`src/rtl/time_set_controller_pkg.sv`:
```
// Shared time-field layout, limits, FSM encodings and field codes.
// Used by the time-set controller and the time/alarm blocks.
package time_set_controller_pkg;

    typedef struct packed {
        logic [2:0] day;
        logic [4:0] hour;
        logic [2:0] min_t;
        logic [3:0] min_u;
    } time_t;

    localparam logic [3:0] MIN_U_MAX = 4'd9;
    localparam logic [2:0] MIN_T_MAX = 3'd5;
    localparam logic [4:0] HOUR_MAX  = 5'd23;
    localparam logic [2:0] DAY_MAX   = 3'd6;

    localparam logic [2:0] ST_IDLE   = 3'd0;
    localparam logic [2:0] ST_ED_MIN = 3'd1;
    localparam logic [2:0] ST_ED_HR  = 3'd2;
    localparam logic [2:0] ST_ED_DAY = 3'd3;
    localparam logic [2:0] ST_COMMIT = 3'd4;

    localparam logic [1:0] FLD_MIN  = 2'd0;
    localparam logic [1:0] FLD_HR   = 2'd1;
    localparam logic [1:0] FLD_DAY  = 2'd2;
    localparam logic [1:0] FLD_NONE = 2'd3;

    function automatic time_t sanitize(time_t t);
        time_t r;
        r = t;
        if (t.min_u > MIN_U_MAX) r.min_u = '0;
        if (t.min_t > MIN_T_MAX) r.min_t = '0;
        if (t.hour > HOUR_MAX)   r.hour  = '0;
        if (t.day > DAY_MAX)     r.day   = '0;
        return r;
    endfunction

    // Minute wraps 59 -> 00 without touching the hour.
    function automatic time_t inc_min(time_t t);
        time_t r;
        r = t;
        if (t.min_u >= MIN_U_MAX) begin
            r.min_u = '0;
            if (t.min_t >= MIN_T_MAX) r.min_t = '0;
            else r.min_t = t.min_t + 3'd1;
        end else begin
            r.min_u = t.min_u + 4'd1;
        end
        return r;
    endfunction

    function automatic time_t inc_hour(time_t t);
        time_t r;
        r = t;
        if (t.hour >= HOUR_MAX) r.hour = '0;
        else r.hour = t.hour + 5'd1;
        return r;
    endfunction

    function automatic time_t inc_day(time_t t);
        time_t r;
        r = t;
        if (t.day >= DAY_MAX) r.day = '0;
        else r.day = t.day + 3'd1;
        return r;
    endfunction

endpackage

```
`src/rtl/time_set_controller_if.sv`:
```
// Button inputs, running time in, and the CTI/LD_CT/EN_CT load bundle out.
// Master drives buttons and CTO; slave is the controller.
interface time_set_controller_if;
    logic [14:0] CTO;
    logic        Set_Btn;
    logic        Next_Btn;
    logic        Inc_Btn;
    logic [14:0] CTI;
    logic        LD_CT;
    logic        EN_CT;
    logic        Edit;
    logic [1:0]  Field;

    modport master (
        output CTO, Set_Btn, Next_Btn, Inc_Btn,
        input  CTI, LD_CT, EN_CT, Edit, Field
    );

    modport slave (
        input  CTO, Set_Btn, Next_Btn, Inc_Btn,
        output CTI, LD_CT, EN_CT, Edit, Field
    );
endinterface

```
`src/rtl/time_set_controller_button_debouncer.sv`:
```
// Push-button debouncer: 2-flop synchroniser plus stable-high counter.
// Emits one press pulse per stable high level; release is immediate.
module button_debouncer
    import time_set_controller_pkg::*;
#(
    parameter int DEB_CNT = 50000,
    parameter int DEB_W   = 16
) (
    output logic press_o,
    input  logic Clk,
    input  logic Clr,
    input  logic raw_i
);

    localparam logic [DEB_W-1:0] LAST = DEB_W'(DEB_CNT - 1);
    localparam logic [DEB_W-1:0] FULL = DEB_W'(DEB_CNT);

    logic             s1_q;
    logic             s2_q;
    logic [DEB_W-1:0] cnt_q;
    logic [DEB_W-1:0] cnt_d;
    logic             press_q;
    logic             press_d;

    // Counter saturates at FULL so a held button pulses only once.
    always_comb begin
        cnt_d   = cnt_q;
        press_d = 1'b0;
        if (!s2_q) begin
            cnt_d = '0;
        end else if (cnt_q != FULL) begin
            cnt_d   = cnt_q + 1'b1;
            press_d = (cnt_q == LAST);
        end
    end

    always_ff @(posedge Clk or posedge Clr) begin
        if (Clr) begin
            s1_q    <= 1'b0;
            s2_q    <= 1'b0;
            cnt_q   <= '0;
            press_q <= 1'b0;
        end else begin
            s1_q    <= raw_i;
            s2_q    <= s1_q;
            cnt_q   <= cnt_d;
            press_q <= press_d;
        end
    end

    assign press_o = press_q;

endmodule

```
`src/rtl/time_set_controller.sv`:
```
// Time-set controller: captures CTO, edits min/hour/day with three
// buttons, then commits the edited value with a one-cycle LD_CT strobe.
module time_set_controller
    import time_set_controller_pkg::*;
#(
    parameter int DEB_CNT = 50000,
    parameter int DEB_W   = 16
) (
    input logic                  Clk,
    input logic                  Clr,
    time_set_controller_if.slave bus
);

    logic set_p;
    logic next_p;
    logic inc_p;

    button_debouncer #(.DEB_CNT(DEB_CNT), .DEB_W(DEB_W)) u_set (
        .press_o(set_p),
        .Clk    (Clk),
        .Clr    (Clr),
        .raw_i  (bus.Set_Btn)
    );

    button_debouncer #(.DEB_CNT(DEB_CNT), .DEB_W(DEB_W)) u_next (
        .press_o(next_p),
        .Clk    (Clk),
        .Clr    (Clr),
        .raw_i  (bus.Next_Btn)
    );

    button_debouncer #(.DEB_CNT(DEB_CNT), .DEB_W(DEB_W)) u_inc (
        .press_o(inc_p),
        .Clk    (Clk),
        .Clr    (Clr),
        .raw_i  (bus.Inc_Btn)
    );

    logic [2:0] state_q;
    logic [2:0] state_d;
    time_t      shadow_q;
    time_t      shadow_d;

    logic [14:0] cti_q;
    logic        ld_q;
    logic        ld_d;
    logic        en_q;
    logic        en_d;
    logic        edit_q;
    logic        edit_d;
    logic [1:0]  field_q;
    logic [1:0]  field_d;

    // Set beats Next beats Inc when pulses land in the same cycle.
    always_comb begin
        state_d  = state_q;
        shadow_d = shadow_q;
        unique case (state_q)
            ST_IDLE: begin
                if (set_p) begin
                    state_d  = ST_ED_MIN;
                    shadow_d = sanitize(time_t'(bus.CTO));
                end
            end
            ST_ED_MIN: begin
                if (set_p)       state_d  = ST_COMMIT;
                else if (next_p) state_d  = ST_ED_HR;
                else if (inc_p)  shadow_d = inc_min(shadow_q);
            end
            ST_ED_HR: begin
                if (set_p)       state_d  = ST_COMMIT;
                else if (next_p) state_d  = ST_ED_DAY;
                else if (inc_p)  shadow_d = inc_hour(shadow_q);
            end
            ST_ED_DAY: begin
                if (set_p)       state_d  = ST_COMMIT;
                else if (next_p) state_d  = ST_ED_MIN;
                else if (inc_p)  shadow_d = inc_day(shadow_q);
            end
            ST_COMMIT: state_d = ST_IDLE;
            default:   state_d = ST_IDLE;
        endcase
    end

    // Outputs are decoded from the next state so they line up with it.
    always_comb begin
        ld_d    = 1'b0;
        en_d    = 1'b0;
        edit_d  = 1'b0;
        field_d = FLD_NONE;
        unique case (state_d)
            ST_IDLE:   en_d = 1'b1;
            ST_ED_MIN: begin
                edit_d  = 1'b1;
                field_d = FLD_MIN;
            end
            ST_ED_HR: begin
                edit_d  = 1'b1;
                field_d = FLD_HR;
            end
            ST_ED_DAY: begin
                edit_d  = 1'b1;
                field_d = FLD_DAY;
            end
            ST_COMMIT: ld_d = 1'b1;
            default:   en_d = 1'b1;
        endcase
    end

    always_ff @(posedge Clk or posedge Clr) begin
        if (Clr) begin
            state_q  <= ST_IDLE;
            shadow_q <= '0;
            cti_q    <= '0;
            ld_q     <= 1'b0;
            en_q     <= 1'b1;
            edit_q   <= 1'b0;
            field_q  <= FLD_NONE;
        end else begin
            state_q  <= state_d;
            shadow_q <= shadow_d;
            cti_q    <= shadow_d;
            ld_q     <= ld_d;
            en_q     <= en_d;
            edit_q   <= edit_d;
            field_q  <= field_d;
        end
    end

    assign bus.CTI   = cti_q;
    assign bus.LD_CT = ld_q;
    assign bus.EN_CT = en_q;
    assign bus.Edit  = edit_q;
    assign bus.Field = field_q;

endmodule

```
`src/flat_wrapper.sv`:
```
// flat-port wrapper written by rule: the top's interface ports become plain ports
module time_set_controller_flat import time_set_controller_pkg::*;
#(
    parameter int DEB_CNT = 50000,
    parameter int DEB_W   = 16
)
  (Clk, Clr, bus_CTO, bus_Set_Btn, bus_Next_Btn, bus_Inc_Btn, bus_CTI, bus_LD_CT, bus_EN_CT, bus_Edit, bus_Field);
  time_set_controller_if bus_i ();
  input logic Clk;
  input logic Clr;
  input wire logic [$bits(bus_i.CTO)-1:0] bus_CTO;
  input wire logic [$bits(bus_i.Set_Btn)-1:0] bus_Set_Btn;
  input wire logic [$bits(bus_i.Next_Btn)-1:0] bus_Next_Btn;
  input wire logic [$bits(bus_i.Inc_Btn)-1:0] bus_Inc_Btn;
  output wire logic [$bits(bus_i.CTI)-1:0] bus_CTI;
  output wire logic [$bits(bus_i.LD_CT)-1:0] bus_LD_CT;
  output wire logic [$bits(bus_i.EN_CT)-1:0] bus_EN_CT;
  output wire logic [$bits(bus_i.Edit)-1:0] bus_Edit;
  output wire logic [$bits(bus_i.Field)-1:0] bus_Field;
  assign bus_i.CTO = bus_CTO;
  assign bus_i.Set_Btn = bus_Set_Btn;
  assign bus_i.Next_Btn = bus_Next_Btn;
  assign bus_i.Inc_Btn = bus_Inc_Btn;
  assign bus_CTI = bus_i.CTI;
  assign bus_LD_CT = bus_i.LD_CT;
  assign bus_EN_CT = bus_i.EN_CT;
  assign bus_Edit = bus_i.Edit;
  assign bus_Field = bus_i.Field;
  time_set_controller #(.DEB_CNT(DEB_CNT), .DEB_W(DEB_W)) u_core (.Clk(Clk), .Clr(Clr), .bus(bus_i));
endmodule
```
`config.mk`:
```
export PLATFORM = ihp-sg13g2
export DESIGN_NAME = time_set_controller_flat
export DESIGN_NICKNAME = d
export VERILOG_FILES = /design/src/rtl/time_set_controller_pkg.sv /design/src/rtl/time_set_controller_if.sv /design/src/rtl/time_set_controller_button_debouncer.sv /design/src/rtl/time_set_controller.sv /design/src/flat_wrapper.sv
export SDC_FILE = /design/constraint.sdc
export NUM_CORES = 1
export LEC_CHECK = 0
export ABC_AREA = 1
export BUFFER_PORTS_ARGS = -buffer_cell sg13g2_buf_2
export CAP_MARGIN = 30
export CORE_UTILIZATION = 35
export CTS_CLUSTER_DIAMETER = 60
export DETAILED_ROUTE_END_ITERATION = 10
export PLACE_DENSITY_LB_ADDON = 0.08
export SLEW_MARGIN = 30
export SYNTH_ARGS = -nofsm -noshare
export SYNTH_HDL_FRONTEND = slang
export SYNTH_SLANG_ARGS = --single-unit
```
`constraint.sdc`:
```
create_clock -name Clk -period 1.7 [get_ports Clk]
set_input_delay 0 -clock Clk [delete_from_list [all_inputs] [get_ports Clk]]
set_output_delay 0 -clock Clk [all_outputs]
set_load 0.01 [all_outputs]
```
`ihp-sg13g2_excerpts/config.mk`:
```
# Excerpt of ihp-sg13g2/config.mk
# The design's config.mk overrides what is set with ?=.
export DONT_USE_CELLS += \
sg13g2_lgcp_1 \
sg13g2_sighold \
sg13g2_slgcp_1 \
sg13g2_dfrbp_2
export CORE_MARGIN ?= 17.5
export PLACE_DENSITY ?= 0.65
export MIN_ROUTING_LAYER    ?= Metal2
export MAX_ROUTING_LAYER    ?= Metal5
```
`ihp-sg13g2_excerpts/tech.lef`:
```
# Excerpt of ihp-sg13g2/lef/sg13g2_tech.lef
LAYER Metal1
  TYPE ROUTING ;
  DIRECTION HORIZONTAL ;
  PITCH 0.42 ;
  WIDTH 0.16 ;
END Metal1
LAYER Metal2
  TYPE ROUTING ;
  DIRECTION VERTICAL ;
  PITCH 0.48 ;
  WIDTH 0.20 ;
END Metal2
LAYER Metal3
  TYPE ROUTING ;
  DIRECTION HORIZONTAL ;
  PITCH 0.42 ;
  WIDTH 0.20 ;
END Metal3
LAYER Metal4
  TYPE ROUTING ;
  DIRECTION VERTICAL ;
  PITCH 0.48 ;
  WIDTH 0.20 ;
END Metal4
LAYER Metal5
  TYPE ROUTING ;
  DIRECTION HORIZONTAL ;
  PITCH 0.42 ;
  WIDTH 0.20 ;
END Metal5
# Excerpt of ihp-sg13g2/lef/sg13g2_stdcell.lef
SITE CoreSite
  CLASS CORE ;
  SIZE 0.48 BY 3.78 ;
END CoreSite
```
`ihp-sg13g2_excerpts/setRC.tcl`:
```
# Excerpt of ihp-sg13g2/setRC.tcl
# kohm/um and pF/um, for estimates until the routed wires are extracted.
set_layer_rc -layer Metal2 -resistance 2.53519E-03 -capacitance 1.69121E-04
set_layer_rc -layer Metal3 -resistance 1.54329E-03 -capacitance 1.82832E-04
set_layer_rc -layer Metal4 -resistance 6.31424E-04 -capacitance 1.66454E-04
set_layer_rc -layer Metal5 -resistance 6.84051E-04 -capacitance 8.57431E-05
set_wire_rc -signal -resistance 2.07259E-03 -capacitance 1.73072E-04
set_wire_rc -clock -resistance 2.48603E-03 -capacitance 1.44812E-04
```
`ihp-sg13g2_excerpts/cells.lib`:
```
/* An excerpt, not the whole library; the values are those that the flow read. It holds, for a
   selection of cell families, the type with the most total area after synthesis of run 1. It also
   covers part of the worst setup path after synthesis of run 1. Delay tables are given for some
   arcs of that path, cut to the rows and columns near its slews and loads. Everything else is left
   out. */
/* ihp-sg13g2/lib/sg13g2_stdcell_typ_1p20V_25C.lib */
library (sg13g2_stdcell_typ_1p20V_25C) {
  delay_model : table_lookup;
  capacitive_load_unit (1,pf);
  leakage_power_unit : "1pW";
  time_unit : "1ns";
  voltage_unit : "1V";
  nom_temperature : 25;
  nom_voltage : 1.2;
  operating_conditions (sg13g2_stdcell_typ_1p20V_25C) {
    process : 1;
    temperature : 25;
    voltage : 1.2;
  }
  lu_table_template (TIMING_DELAY_7x7ds1) {
    variable_1 : input_net_transition;
    variable_2 : total_output_net_capacitance;
  }
  cell (sg13g2_dfrbpq_1) {
    area : 48.9888;
    cell_leakage_power : 510.516;
    pin (Q) {
      direction : "output";
      function : "IQ";
      max_capacitance : 0.3;
      timing () {
        related_pin : "CLK";
        timing_sense : non_unate;
        timing_type : rising_edge;
        cell_rise (TIMING_DELAY_7x7ds1) {
          index_1 ("0.0186, 0.0966");
          index_2 ("0.001, 0.0234, 0.039");
          values ( \
            "0.156312, 0.221556, 0.264872", \
            "0.193883, 0.259702, 0.303134" \
          );
        }
      }
    }
    pin (CLK) {
      direction : "input";
      capacitance : 0.00276968;
    }
    pin (D) {
      direction : "input";
      capacitance : 0.00141962;
    }
    pin (RESET_B) {
      direction : "input";
      capacitance : 0.00508666;
    }
    ff (IQ,IQN) {
      clear : "RESET_B'";
      clocked_on : "CLK";
      next_state : "D";
    }
  }
  cell (sg13g2_inv_1) {
    area : 5.4432;
    cell_leakage_power : 63.0032;
    pin (Y) {
      direction : "output";
      function : "!(A)";
      max_capacitance : 0.3;
    }
    pin (A) {
      direction : "input";
      capacitance : 0.00286745;
    }
  }
  cell (sg13g2_nand2_1) {
    area : 7.2576;
    cell_leakage_power : 81.2456;
    pin (Y) {
      direction : "output";
      function : "!(A*B)";
      max_capacitance : 0.3;
    }
    pin (A) {
      direction : "input";
      capacitance : 0.00288593;
    }
    pin (B) {
      direction : "input";
      capacitance : 0.00297812;
    }
  }
  cell (sg13g2_nand2_2) {
    area : 10.8864;
    pin (Y) {
      direction : "output";
      function : "!(A*B)";
      max_capacitance : 0.6;
      timing () {
        related_pin : "B";
        timing_sense : negative_unate;
        timing_type : combinational;
        cell_fall (TIMING_DELAY_7x7ds1) {
          index_1 ("0.0186, 0.0966");
          index_2 ("0.001, 0.0468");
          values ( \
            "0.0335398, 0.133185", \
            "0.0573555, 0.170153" \
          );
        }
      }
    }
    pin (A) {
      direction : "input";
      capacitance : 0.00559162;
    }
    pin (B) {
      direction : "input";
      capacitance : 0.00571313;
    }
  }
  cell (sg13g2_nand3_1) {
    area : 9.072;
    pin (Y) {
      direction : "output";
      function : "!(A*B*C)";
      max_capacitance : 0.3;
      timing () {
        related_pin : "A";
        timing_sense : negative_unate;
        timing_type : combinational;
        cell_fall (TIMING_DELAY_7x7ds1) {
          index_1 ("0.0186, 0.0966");
          index_2 ("0.001, 0.0234");
          values ( \
            "0.0439296, 0.180243", \
            "0.0694206, 0.217081" \
          );
        }
      }
    }
    pin (A) {
      direction : "input";
      capacitance : 0.00287977;
    }
    pin (B) {
      direction : "input";
      capacitance : 0.00300949;
    }
    pin (C) {
      direction : "input";
      capacitance : 0.00297917;
    }
  }
  cell (sg13g2_nor2_1) {
    area : 7.2576;
    cell_leakage_power : 82.9235;
    pin (Y) {
      direction : "output";
      function : "!(A+B)";
      max_capacitance : 0.3;
    }
    pin (A) {
      direction : "input";
      capacitance : 0.00304068;
    }
    pin (B) {
      direction : "input";
      capacitance : 0.00291906;
    }
  }
  cell (sg13g2_nor2_2) {
    area : 10.8864;
    pin (Y) {
      direction : "output";
      function : "!(A+B)";
      max_capacitance : 0.3;
      timing () {
        related_pin : "B";
        timing_sense : negative_unate;
        timing_type : combinational;
        cell_rise (TIMING_DELAY_7x7ds1) {
          index_1 ("0.0186, 0.0966, 0.174, 0.3294");
          index_2 ("0.001, 0.0234, 0.039");
          values ( \
            "0.0310609, 0.0993172, 0.144975", \
            "0.0515849, 0.133242, 0.179925", \
            "0.062146, 0.161613, 0.212425", \
            "0.0767924, 0.204997, 0.266687" \
          );
        }
      }
    }
    pin (A) {
      direction : "input";
      capacitance : 0.00580332;
    }
    pin (B) {
      direction : "input";
      capacitance : 0.00560432;
    }
  }
  cell (sg13g2_nor2b_1) {
    area : 9.072;
    pin (Y) {
      direction : "output";
      function : "!(A+!B_N)";
      max_capacitance : 0.3;
      timing () {
        related_pin : "B_N";
        timing_sense : positive_unate;
        timing_type : combinational;
        cell_fall (TIMING_DELAY_7x7ds1) {
          index_1 ("0.0186, 0.0966, 0.174");
          index_2 ("0.001, 0.0234");
          values ( \
            "0.0589287, 0.112919", \
            "0.0923238, 0.147495", \
            "0.113054, 0.169206" \
          );
        }
      }
    }
    pin (A) {
      direction : "input";
      capacitance : 0.00292348;
    }
    pin (B_N) {
      direction : "input";
      capacitance : 0.00226593;
    }
  }
  cell (sg13g2_o21ai_1) {
    area : 9.072;
    cell_leakage_power : 126.64;
    pin (Y) {
      direction : "output";
      function : "!((A1+A2)*B1)";
      max_capacitance : 0.3;
    }
    pin (A1) {
      direction : "input";
      capacitance : 0.00337155;
    }
    pin (A2) {
      direction : "input";
      capacitance : 0.0033406;
    }
    pin (B1) {
      direction : "input";
      capacitance : 0.00320963;
    }
  }
}
```
-- Cells and area after synthesis of run 1, for the excerpt's cell types
- cells by type (cell ; count ; total area (µm²)):
    dfrbpq_1 ; 79 ; 3870.1
    nor2_1 ; 64 ; 464.5
    nand2_1 ; 61 ; 442.7
    inv_1 ; 68 ; 370.1
    nand3_1 ; 29 ; 263.1
    o21ai_1 ; 19 ; 172.4
    nor2b_1 ; 11 ; 99.8
    nand2_2 ; 5 ; 54.4
    nor2_2 ; 5 ; 54.4
    other types (17) ; 115 ; 1197.2
    total ; 456 ; 6988.8

-- Slew, load and delay along the worst setup path after synthesis of run 1
OpenSTA, ideal clock, no wires.
- path type: reg-to-reg
- clock arrival at the launching flip-flop: 0.0000 ns
- arc by arc (cell ; timing arc ; edge in and out ; input slew (ns) ; fanout ; output load (pF) ; arc delay (ns) ; arrival at the output (ns)):
    dfrbpq_1 ; CLK -> Q ; rise -> rise ; 0.0000 ; 3 ; 0.0119 ; 0.1791 ; 0.1791
    nand2_2 ; B -> Y ; rise -> fall ; 0.0590 ; 3 ; 0.0115 ; 0.0703 ; 0.2494
    nor2_2 ; A -> Y ; fall -> rise ; 0.0507 ; 5 ; 0.0150 ; 0.0925 ; 0.3419
    nand3_1 ; A -> Y ; rise -> fall ; 0.0814 ; 5 ; 0.0197 ; 0.1857 ; 0.5276
    nor2_2 ; B -> Y ; fall -> rise ; 0.1852 ; 3 ; 0.0144 ; 0.1239 ; 0.6515
    nand2b_2 ; B -> Y ; rise -> fall ; 0.1037 ; 2 ; 0.0109 ; 0.0763 ; 0.7278
    nor2_2 ; B -> Y ; fall -> rise ; 0.0588 ; 3 ; 0.0089 ; 0.0681 ; 0.7959
    nand3_1 ; A -> Y ; rise -> fall ; 0.0609 ; 1 ; 0.0022 ; 0.0656 ; 0.8616
    nor2b_1 ; B_N -> Y ; fall -> fall ; 0.0512 ; 1 ; 0.0014 ; 0.0739 ; 0.9355
- data arrival time: 0.9355 ns
- data required time: 1.5822 ns
- slack: 0.6468 ns

==> out/results.ini, run 1 <==
[grt]
grt_overflow=0
grt_pass1_wl_um=20120
grt_util_all_layers=0.05509
grt_start_max_net_pins=17
grt_pass1_vias=3416
antenna_found_initial=0

[critical_path]
startpoint_type=flip-flop
worstPathMaxFanout=5
reg2reg_depth=8
r2r_slack_ps=210
path_class=flip-flop to flip-flop
r2r_start=u_core.state_q[0]$_DFF_PP0_
worstPathRequired_ps=1860
rr_endpoint=u_core.shadow_q[1]$_DFFE_PP0P_
arrival_ps=1660
cp-end-kind=flip-flop

[power_and_ir_drop]
power.total_mw=4.606
leakagePower_nw=741.1
p_per_area_nw_per_um2=535.6
ir_worst_vdd_v=0.01655

[floorplanning]
die-width_um=176.3
start_util=0.3553
pin_count=40
die_h_um=176.3
nWellTaps=0
core_um2=19670
fp.dieArea_um2=31090
rows=37

[clock_tree]
cts_buffers=17
clk_latency_ps=290
cts_resized=0
root_buffer=buf_8
hold_buffers=24
postCtsSetupBuffers=0
clk_pin_slew_ps=30
clkSinkCount=79
cts_tree=built
clockBufferDepth=2
htreeDepth=4

[synth]
synth_xor_area_frac=0.008308
synth_area_um2=6989
synth-simple-area-share=0.3175
synth_top_area_frac=0.5538
synth_seq_cells=79
synth_top_area_cell=dfrbpq_1
synth_compound_area_frac=0.06434
synthDistinctLibCells=26
synth_area_leaders=dfrbpq_1, nor2_1, nand2_1
syn_avg_cell_area_um2=15.33
synthCells=456
synth_nets=476
synth_comb_area_leader=simple AND/OR/NAND/NOR gates
yosys_warnings=1
yosysSeqAreaShare=0.5538
synthMuxAreaShare=0

[routing]
metal2_length_um=6333
drc=0
via_per_inst=5.770
first_pass_iters=4
postRouteAntennaNets=0
wl_metal4_um=131
drt_iter0_drc=161
avgRoutedWirePerCell_um=21.25
drt_wl_total_um=11730
dr_wl_metal3_um=5265
top_layer=Metal4
vias=3185

[sta]
hold_viol_final=0
min_period_ps=1493
fin_crit_sh=0.8783
drv_fanout=1
maxSlewHeadroom=0.9002
rsz0062_at_grt=false
fin_tns_setup_ps=0
final_max_slew_viol_count=0
setup_viol=0
clock.fmax_mhz=669.7
holdWs_ps=38.57
finClkSkew_ps=3.676
worst_pin_slew_ps=250.3

[outcome]
violations=max-fanout violations
status=finished, violations left

[hold_path]
min-delay-path-class=primary input to async pin

[placed_design]
gp_congestion=0.4462
place_hpwl_um=8715
numPortBuffers=39

[cells_and_area]
nNetsFinal=573
synthToLayoutAreaGrowth_pct=23.05
drive_gt1_frac=0.1377
fill_cells=1196
utilization=0.4372
antenna_cells=0

[flow_run]
maxCapViolations=0

## cell usage after synthesis
master / count
nor4_1: 4
nor2b_2: 1
nand3b_1: 6
nor2_2: 5
nor3_1: 40
dfrbpq_1: 79
xnor2_1: 4
nand2b_2: 1
nand2b_1: 6
nand2_1: 61
inv_1: 68
nand4_1: 10
nand2_2: 5
a22oi_1: 8
or2_1: 1
nor2b_1: 11
and2_1: 2
a21oi_1: 18
a21o_1: 1
nor2_1: 64
buf_1: 3
and3_1: 2
o21ai_1: 19
nand3_1: 29
nor3_2: 7
a221oi_1: 1
## how the worst max path moves through the flow
stage	from	endpoint	depth (start not counted)
detailed placement	u_core.u_inc.cnt_q[0]$_DFFE_PP0P_	u_core.u_inc.cnt_q[15]$_DFFE_PP0P_	8
CTS	u_core.state_q[0]$_DFF_PP0_	u_core.shadow_q[1]$_DFFE_PP0P_	8
finish	u_core.state_q[0]$_DFF_PP0_	u_core.shadow_q[1]$_DFFE_PP0P_	8
floorplan	Clr	u_core.bus.CTI[11]$_DFFE_PP0P_	1
global route	u_core.state_q[1]$_DFF_PP0_	u_core.bus.CTI[11]$_DFFE_PP0P_	10
global placement	u_core.u_set.press_o$_DFF_PP0_	u_core.bus.CTI[3]$_DFFE_PP0P_	7
## area by class of cell
cell class                 instances  area (um2)  area share
sequential                        79        3870      0.4500
multi-input combinational        306        2727      0.3171
timing repair buffer              81       878.2      0.1021
clock buffer                      17       749.3     0.08713
inverter                          68       370.1     0.04304
clock inverter                     1       5.443   0.0006329
## metal layers
metal,vias to the layer above,track usage
Metal1,1751,-
Metal2,1408,0.1372
Metal3,26,0.08839
Metal4,0,0
Metal5,-,0
## sequential cells by signal (all words and copies together) (netlist names), 2 cells and up
name	count
u_core.u_next.cnt_q	16
u_core.bus.Field	2
u_core.u_set.cnt_q	16
u_core.state_q	2
u_core.u_inc.cnt_q	16
u_core.shadow_q	11
u_core.bus.CTI	4
## cell families (layout without fill, tap and decap cells)
family / after synthesis / after routing
AO/OA/AOI/OAI: 47 / 47
buffers and inverters: 71 / 167
XOR/XNOR: 4 / 4
flip-flops: 79 / 79
AND/OR/NAND/NOR: 255 / 255
## power breakdown
group	internal (mW)	total, mW	switching [mW]
Sequential	2.49	2.50	0.0116
Combinational	0.0505	0.106	0.0557
Clock	1.41	2.00	0.595
Total	3.94	4.61	0.662
## cells in the final DEF, fill, tap and decap left out, drive strengths merged, types with 2 or more instances in the layout
cell type	instances
buf	74
nand3	29
xnor2	4
nand2	66
nand2b	7
inv	69
nand4	10
nand3b	6
a22oi	8
nor3	47
nor2	69
and2	2
nor4	4
dfrbpq	79
a21oi	18
nor2b	12
and3	2
dlygate4sd3	24
o21ai	19
## worst max-delay path, stage by stage (launching register included)
cell and delay [ps]:
dfrbpq_1 220, inv_1 80, nor2_1 160, nand2_1 170, nand2b_1 170, inv_1 80, a22oi_1 60, dlygate4sd3_1 390
o21ai_1 30
## through the flow
step,instance area [um2],cells,setup slack (ps)
finish,8600,552,206.9
global route,8600,552,78.89
CTS,8600,552,247.9
detailed placement,7454,510,479.9
global placement,7454,510,486.5
floorplan,6989,456,120.9
No activity file was read; power rests on OpenSTA's default activity.
==> run 2: changes to the inputs <==
- SLEW_MARGIN: 30 -> 10
- clock period: 1.7 -> 1.8 ns (I/O delays scaled with it)
==> out/results.ini, run 2 (synthesis gave the netlist of run 1 again) <==
[sta]
drv_fanout=1  ; unchanged
clock.fmax_mhz=705.4  ; was 669.7 MHz
maxSlewHeadroom=0.9059  ; was 0.9002
worst_pin_slew_ps=235.9  ; was 250.3 ps
fin_tns_setup_ps=0  ; unchanged
final_max_slew_viol_count=0  ; unchanged
rsz0062_at_grt=false  ; unchanged
hold_viol_final=0  ; unchanged
fin_crit_sh=0.7875  ; was 0.8783
finClkSkew_ps=4.232  ; was 3.676 ps
setup_viol=0  ; unchanged
min_period_ps=1418  ; was 1493 ps

[routing]
metal2_length_um=6309  ; was 6333 um
via_per_inst=5.799  ; was 5.770
avgRoutedWirePerCell_um=21.24  ; was 21.25 um
top_layer=Metal4  ; unchanged
drc=0  ; unchanged
dr_wl_metal3_um=5289  ; was 5265 um
wl_metal4_um=147  ; was 131 um
drt_iter0_drc=115  ; was 161
postRouteAntennaNets=0  ; unchanged
drt_wl_total_um=11750  ; was 11730 um
first_pass_iters=5  ; was 4
vias=3207  ; was 3185

[floorplanning]
pin_count=40  ; unchanged
core_um2=19670  ; unchanged
start_util=0.3553  ; unchanged
rows=37  ; unchanged
die_h_um=176.3  ; unchanged
fp.dieArea_um2=31090  ; unchanged
nWellTaps=0  ; unchanged
die-width_um=176.3  ; unchanged

[cells_and_area]
utilization=0.4375  ; was 0.4372
antenna_cells=0  ; unchanged
nNetsFinal=574  ; was 573
final_cell_mix=dfrbpq_1, inv_1, nor2_1  ; unchanged
synthToLayoutAreaGrowth_pct=23.13  ; was 23.05%
drive_gt1_frac=0.1356  ; was 0.1377
final_common_cell=dfrbpq_1  ; unchanged
stdcell_area_um2=8606  ; was 8600 um2
fin_cells=553  ; was 552
top_regs=u_core.u_inc.cnt_q: 16 flops, u_core.u_next.cnt_q: 16 flops, u_core.u_set.cnt_q: 16 flops  ; unchanged

[critical_path]
critPathSlowestCell=dlygate4sd3_1  ; unchanged
cp-end-kind=flip-flop  ; unchanged
worstPathMaxFanout=4  ; was 5
arrival_ps=1600  ; was 1660 ps
path_class=flip-flop to flip-flop  ; unchanged
critical-path-top-delay-family=buffers and inverters  ; unchanged
startpoint_type=flip-flop  ; unchanged
slowest_delay_ps=380  ; was 390 ps
critical_path_buf_inv_count=4  ; was 3
worstPathRequired_ps=1980  ; was 1860 ps
r2r_slack_ps=380  ; was 210 ps
cp_cell_sequence=inv_1 -> nor2_1 -> inv_1 -> nor2_1 -> inv_1 -> nor2_1 -> and2_1 -> a22oi_1 -> dlygate4sd3_1 -> nand2b_1  ; was inv_1 -> nor2_1 -> nand2_1 -> nand2b_1 -> inv_1 -> a22oi_1 -> dlygate4sd3_1 -> o21ai_1

[placed_design]
gp_congestion=0.4458  ; was 0.4462
dp_cells=509  ; was 510
numPortBuffers=39  ; unchanged
place_hpwl_um=8768  ; was 8715 um
postPlaceCellArea_um2=7444  ; was 7454 um2

[power_and_ir_drop]
ir_worst_vdd_v=0.009485  ; was 0.01655 V
p_per_area_nw_per_um2=506.3  ; was 535.6 nW/um2
leakagePower_nw=736.8  ; was 741.1 nW

[clock_tree]
clk_pin_slew_ps=30  ; about the same
htreeDepth=4  ; unchanged
cts_resized=0  ; unchanged
clockBufferDepth=2  ; unchanged
clkSinkCount=79  ; unchanged
cts_buffers=17  ; unchanged
clk_latency_ps=290  ; about the same
cts_tree=built  ; unchanged
root_buffer=buf_8  ; unchanged

[grt]
grt_overflow=0  ; unchanged
grt_util_all_layers=0.05490  ; was 0.05509
antenna_found_initial=0  ; unchanged
grt_pass1_wl_um=19760  ; was 20120 um
grt_start_max_net_pins=17  ; unchanged
grt_pass1_vias=3364  ; was 3416

[outcome]
status=finished, violations left  ; unchanged
violations=max-fanout violations  ; unchanged

[flow_run]
maxCapViolations=0  ; unchanged

[hold_path]
min-delay-path-class=primary input to flip-flop  ; was primary input to async pin

run 2: final cells by class:
class | instances | area (um2)
Clock inverter | 1 | 5.443
Multi-Input combinational cell | 306 | 2727
Fill cell | 1210 | 11060
Clock buffer | 17 | 749.3
Timing Repair Buffer | 82 | 883.6
Sequential cell | 79 | 3870
Inverter | 68 | 370.1
run 2: worst paths after layout:
path,start,end,depth (start not counted)
max in group asynchronous,Clr,u_core.u_next.cnt_q[8]$_DFFE_PP0P_,5
max,u_core.state_q[1]$_DFF_PP0_,u_core.bus.CTI[11]$_DFFE_PP0P_,10
min reg2reg,u_core.u_inc.s1_q$_DFF_PP0_,u_core.u_inc.s2_q$_DFF_PP0_,0
min in group asynchronous,Clr,u_core.u_next.s1_q$_DFF_PP0_,3
min,bus_Set_Btn,u_core.u_set.s1_q$_DFF_PP0_,2
max reg2reg,u_core.state_q[1]$_DFF_PP0_,u_core.bus.CTI[11]$_DFFE_PP0P_,10
run 2: stage by stage:
step | power, mW | hold WS [ps] | setup WS, ps
floorplan | 2.422 | 32.23 | 220.9
global placement | 2.455 | 92.09 | 406.2
detailed placement | 2.456 | 91.83 | 414.8
CTS | 4.398 | 152.2 | 152.8
global route | 4.475 | 158.9 | 207.1
finish | 4.357 | 170.0 | 382.4
run 2: what timing repair did:
item,CTS,global route
setup buffers,0,2
setup endpoints to repair,0,2
hold buffers,24,0
hold endpoints to repair,19,0
run 2: layer usage:
layer   vias to the layer above  global-route usage
Metal5                        -                   0
Metal3                       32             0.08907
Metal1                     1755                   -
Metal2                     1420              0.1354
Metal4                        0                   0
run 2: worst reg2reg max path: cells and delay by family (launching register included):
kind | cells | stage delay [ps]
buffers and inverters | 4 | 590
AO/OA/AOI/OAI | 1 | 60
flip-flops | 1 | 190
AND/OR/NAND/NOR | 5 | 470
run 2: power by group:
part           switching, mW  internal [mW]
logic                 0.0514         0.0486
clock network          0.567           1.33
registers             0.0113           2.35
total                  0.630           3.73
==> run 3: changes to the inputs <==
- clock period: 1.8 -> 1.2 ns (I/O delays scaled with it)
==> out/results.ini, run 3 (synthesis gave the netlist of run 1 again) <==
[hold_path]
min_from=bus_CTO[0]  ; was bus_Set_Btn
min-delay-path-class=primary input to flip-flop  ; unchanged

[floorplanning]
pin_count=40  ; unchanged
rows=37  ; unchanged
die-width_um=176.3  ; unchanged
fp.dieArea_um2=31090  ; unchanged
die_h_um=176.3  ; unchanged
core_um2=19670  ; unchanged
nWellTaps=0  ; unchanged
start_util=0.3553  ; unchanged

[clock_tree]
root_buffer=buf_8  ; unchanged
cts_buffers=17  ; unchanged
cts_tree=built  ; unchanged
clkSinkCount=79  ; unchanged
clk_pin_slew_ps=30  ; about the same
clockBufferDepth=2  ; unchanged
htreeDepth=4  ; unchanged
clk_latency_ps=290  ; about the same

[routing]
wl_metal4_um=133  ; was 147 um
avgRoutedWirePerCell_um=21.02  ; was 21.24 um
via_per_inst=5.683  ; was 5.799
postRouteAntennaNets=0  ; unchanged
vias=3222  ; was 3207
drt_iter0_drc=141  ; was 115
dr_wl_metal3_um=5343  ; was 5289 um
first_pass_iters=6  ; was 5
drt_wl_total_um=11920  ; was 11750 um
metal2_length_um=6441  ; was 6309 um
drc=0  ; unchanged

[cells_and_area]
multi_input_area_um2=2745  ; was 2727 um2
fill_cells=1198  ; was 1210
regArea_um2=3870  ; unchanged
final_cell_mix=dfrbpq_1, inv_1, nor2_1  ; unchanged
synthToLayoutAreaGrowth_pct=24.48  ; was 23.13%
fin_cells=567  ; was 553
final_common_cell=dfrbpq_1  ; unchanged
drive_gt1_frac=0.1570  ; was 0.1356
top_regs=u_core.u_inc.cnt_q: 16 flops, u_core.u_next.cnt_q: 16 flops, u_core.u_set.cnt_q: 16 flops  ; unchanged
nNetsFinal=588  ; was 574
antenna_cells=0  ; unchanged

[critical_path]
cp-end-kind=flip-flop  ; unchanged
critical-path-top-delay-family=simple AND/OR/NAND/NOR gates  ; was buffers and inverters
slowest_delay_ps=210  ; was 380 ps
startpoint_type=flip-flop  ; unchanged
critPathLaunch=u_core.u_set.cnt_q[0]$_DFFE_PP0P_  ; was u_core.state_q[1]$_DFF_PP0_
cp_cell_sequence=nand2_2 -> nor3_2 -> nand2_2 -> nor2b_2 -> nand2_1 -> nor2b_2 -> nand2_1 -> nor2b_1  ; was inv_1 -> nor2_1 -> inv_1 -> nor2_1 -> inv_1 -> nor2_1 -> and2_1 -> a22oi_1 -> dlygate4sd3_1 -> nand2b_1
arrival_ps=1240  ; was 1600 ps
path_class=flip-flop to flip-flop  ; unchanged
worstPathMaxFanout=5  ; was 4
critPathSlowestCell=dfrbpq_1  ; was dlygate4sd3_1
worstPathRequired_ps=1370  ; was 1980 ps
critical_path_buf_inv_count=0  ; was 4
r2r_start=u_core.u_set.cnt_q[0]$_DFFE_PP0P_  ; was u_core.state_q[1]$_DFF_PP0_

[sta]
hold_viol_final=0  ; unchanged
min_period_ps=1063  ; was 1418 ps
worst_slack_ps=137.4  ; was 382.4 ps
rsz0062_at_grt=false  ; unchanged
maxSlewHeadroom=0.9078  ; was 0.9059
finClkSkew_ps=6.921  ; was 4.232 ps
drv_fanout=1  ; unchanged
clock.fmax_mhz=941.1  ; was 705.4 MHz
setup_viol=0  ; unchanged
worst_pin_slew_ps=231.1  ; was 235.9 ps
fin_crit_sh=0.8855  ; was 0.7875
holdWs_ps=34.40  ; was 170.0 ps
final_max_slew_viol_count=0  ; unchanged
fin_tns_setup_ps=0  ; unchanged

[power_and_ir_drop]
leakagePower_nw=732.4  ; was 736.8 nW
p_per_area_nw_per_um2=750.3  ; was 506.3 nW/um2
ir_worst_vdd_v=0.01182  ; was 0.009485 V

[placed_design]
pre_cts_ws_ps=70.00  ; was 414.8 ps
place_hpwl_um=8990  ; was 8768 um
dp_cells=529  ; was 509
gp_congestion=0.4473  ; was 0.4458
numPortBuffers=39  ; unchanged

[grt]
grt_pass1_wl_um=20020  ; was 19760 um
antenna_found_initial=0  ; unchanged
grt_overflow=0  ; unchanged
grt_start_max_net_pins=17  ; unchanged
grt_pass1_vias=3384  ; was 3364
grt_util_all_layers=0.05538  ; was 0.05490

[outcome]
status=finished, violations left  ; unchanged
violations=max-fanout violations  ; unchanged

[flow_run]
maxCapViolations=0  ; unchanged

==> run 3: cell count changes in the layout (fill, tap and decap cells not counted), moves of 2 or more <==
cell           previous run  this run
inv_1                    69        67
buf_2                    39        45
buf_4                     0         2
dlygate4sd3_1            24        18
buf_1                    19        31
inv_2                     0         2
==> run 3: cell type report <==
class	count	area share
flip-flops and latches	79	0.4448
multi-input cells	306	0.3155
repair buffers	96	0.1099
clock buffers	17	0.08613
inverters	68	0.04296
clock inverters	1	0.0006257
==> run 3: final timing paths <==
check | end | slack [ps] | cells past startpoint
setup / recovery | u_core.u_set.cnt_q[11]$_DFFE_PP0P_ | 140 | 8
hold / removal | u_core.shadow_q[0]$_DFFE_PP0P_ | 30 | 4
setup reg to reg | u_core.u_set.cnt_q[11]$_DFFE_PP0P_ | 140 | 8
hold reg to reg | u_core.u_set.s2_q$_DFF_PP0_ | 190 | 0
max in group asynchronous | u_core.u_set.cnt_q[12]$_DFFE_PP0P_ | 420 | 5
min in group asynchronous | u_core.u_inc.cnt_q[9]$_DFFE_PP0P_ | 320 | 3
==> run 3: what timing repair did <==
action                                  CTS  global route
hold buffers                             18             0
endpoints found under the hold margin    19             0
endpoints found under the setup margin    0            10
setup buffers                             0             2
resized for setup                         0             5
==> run 3: per-layer routing <==
layer | global-route usage | vias to the layer above | part of all wire
Metal5 | 0 | - | 0
Metal1 | - | 1783 | -
Metal3 | 0.08772 | 28 | 0.45
Metal2 | 0.1393 | 1411 | 0.54
Metal4 | 0 | 0 | 0.011
==> run 3: report_power, final <==
group / internal, mW / switching [mW]
clock: 1.99 / 0.838
sequential: 3.52 / 0.0155
combinational: 0.0761 / 0.0804
==> run 3: worst reg2reg max path: stages, from the launching register on <==
cell and delay (ps):
dfrbpq_1 210, nand2_2 80, nor3_2 130, nand2_2 80, nor2b_2 100, nand2_1 90, nor2b_2 80, nand2_1 80
nor2b_1 80
==> run 3: metrics by stage <==
stage | power, mW | util | instance area (um2)
floorplan | 3.626 | - | 6991
global placement | 3.690 | 0.3865 | 7602
detailed placement | 3.691 | 0.3865 | 7602
CTS | 6.594 | 0.4398 | 8651
global route | 6.716 | 0.4423 | 8700
finish | 6.527 | 0.4423 | 8700
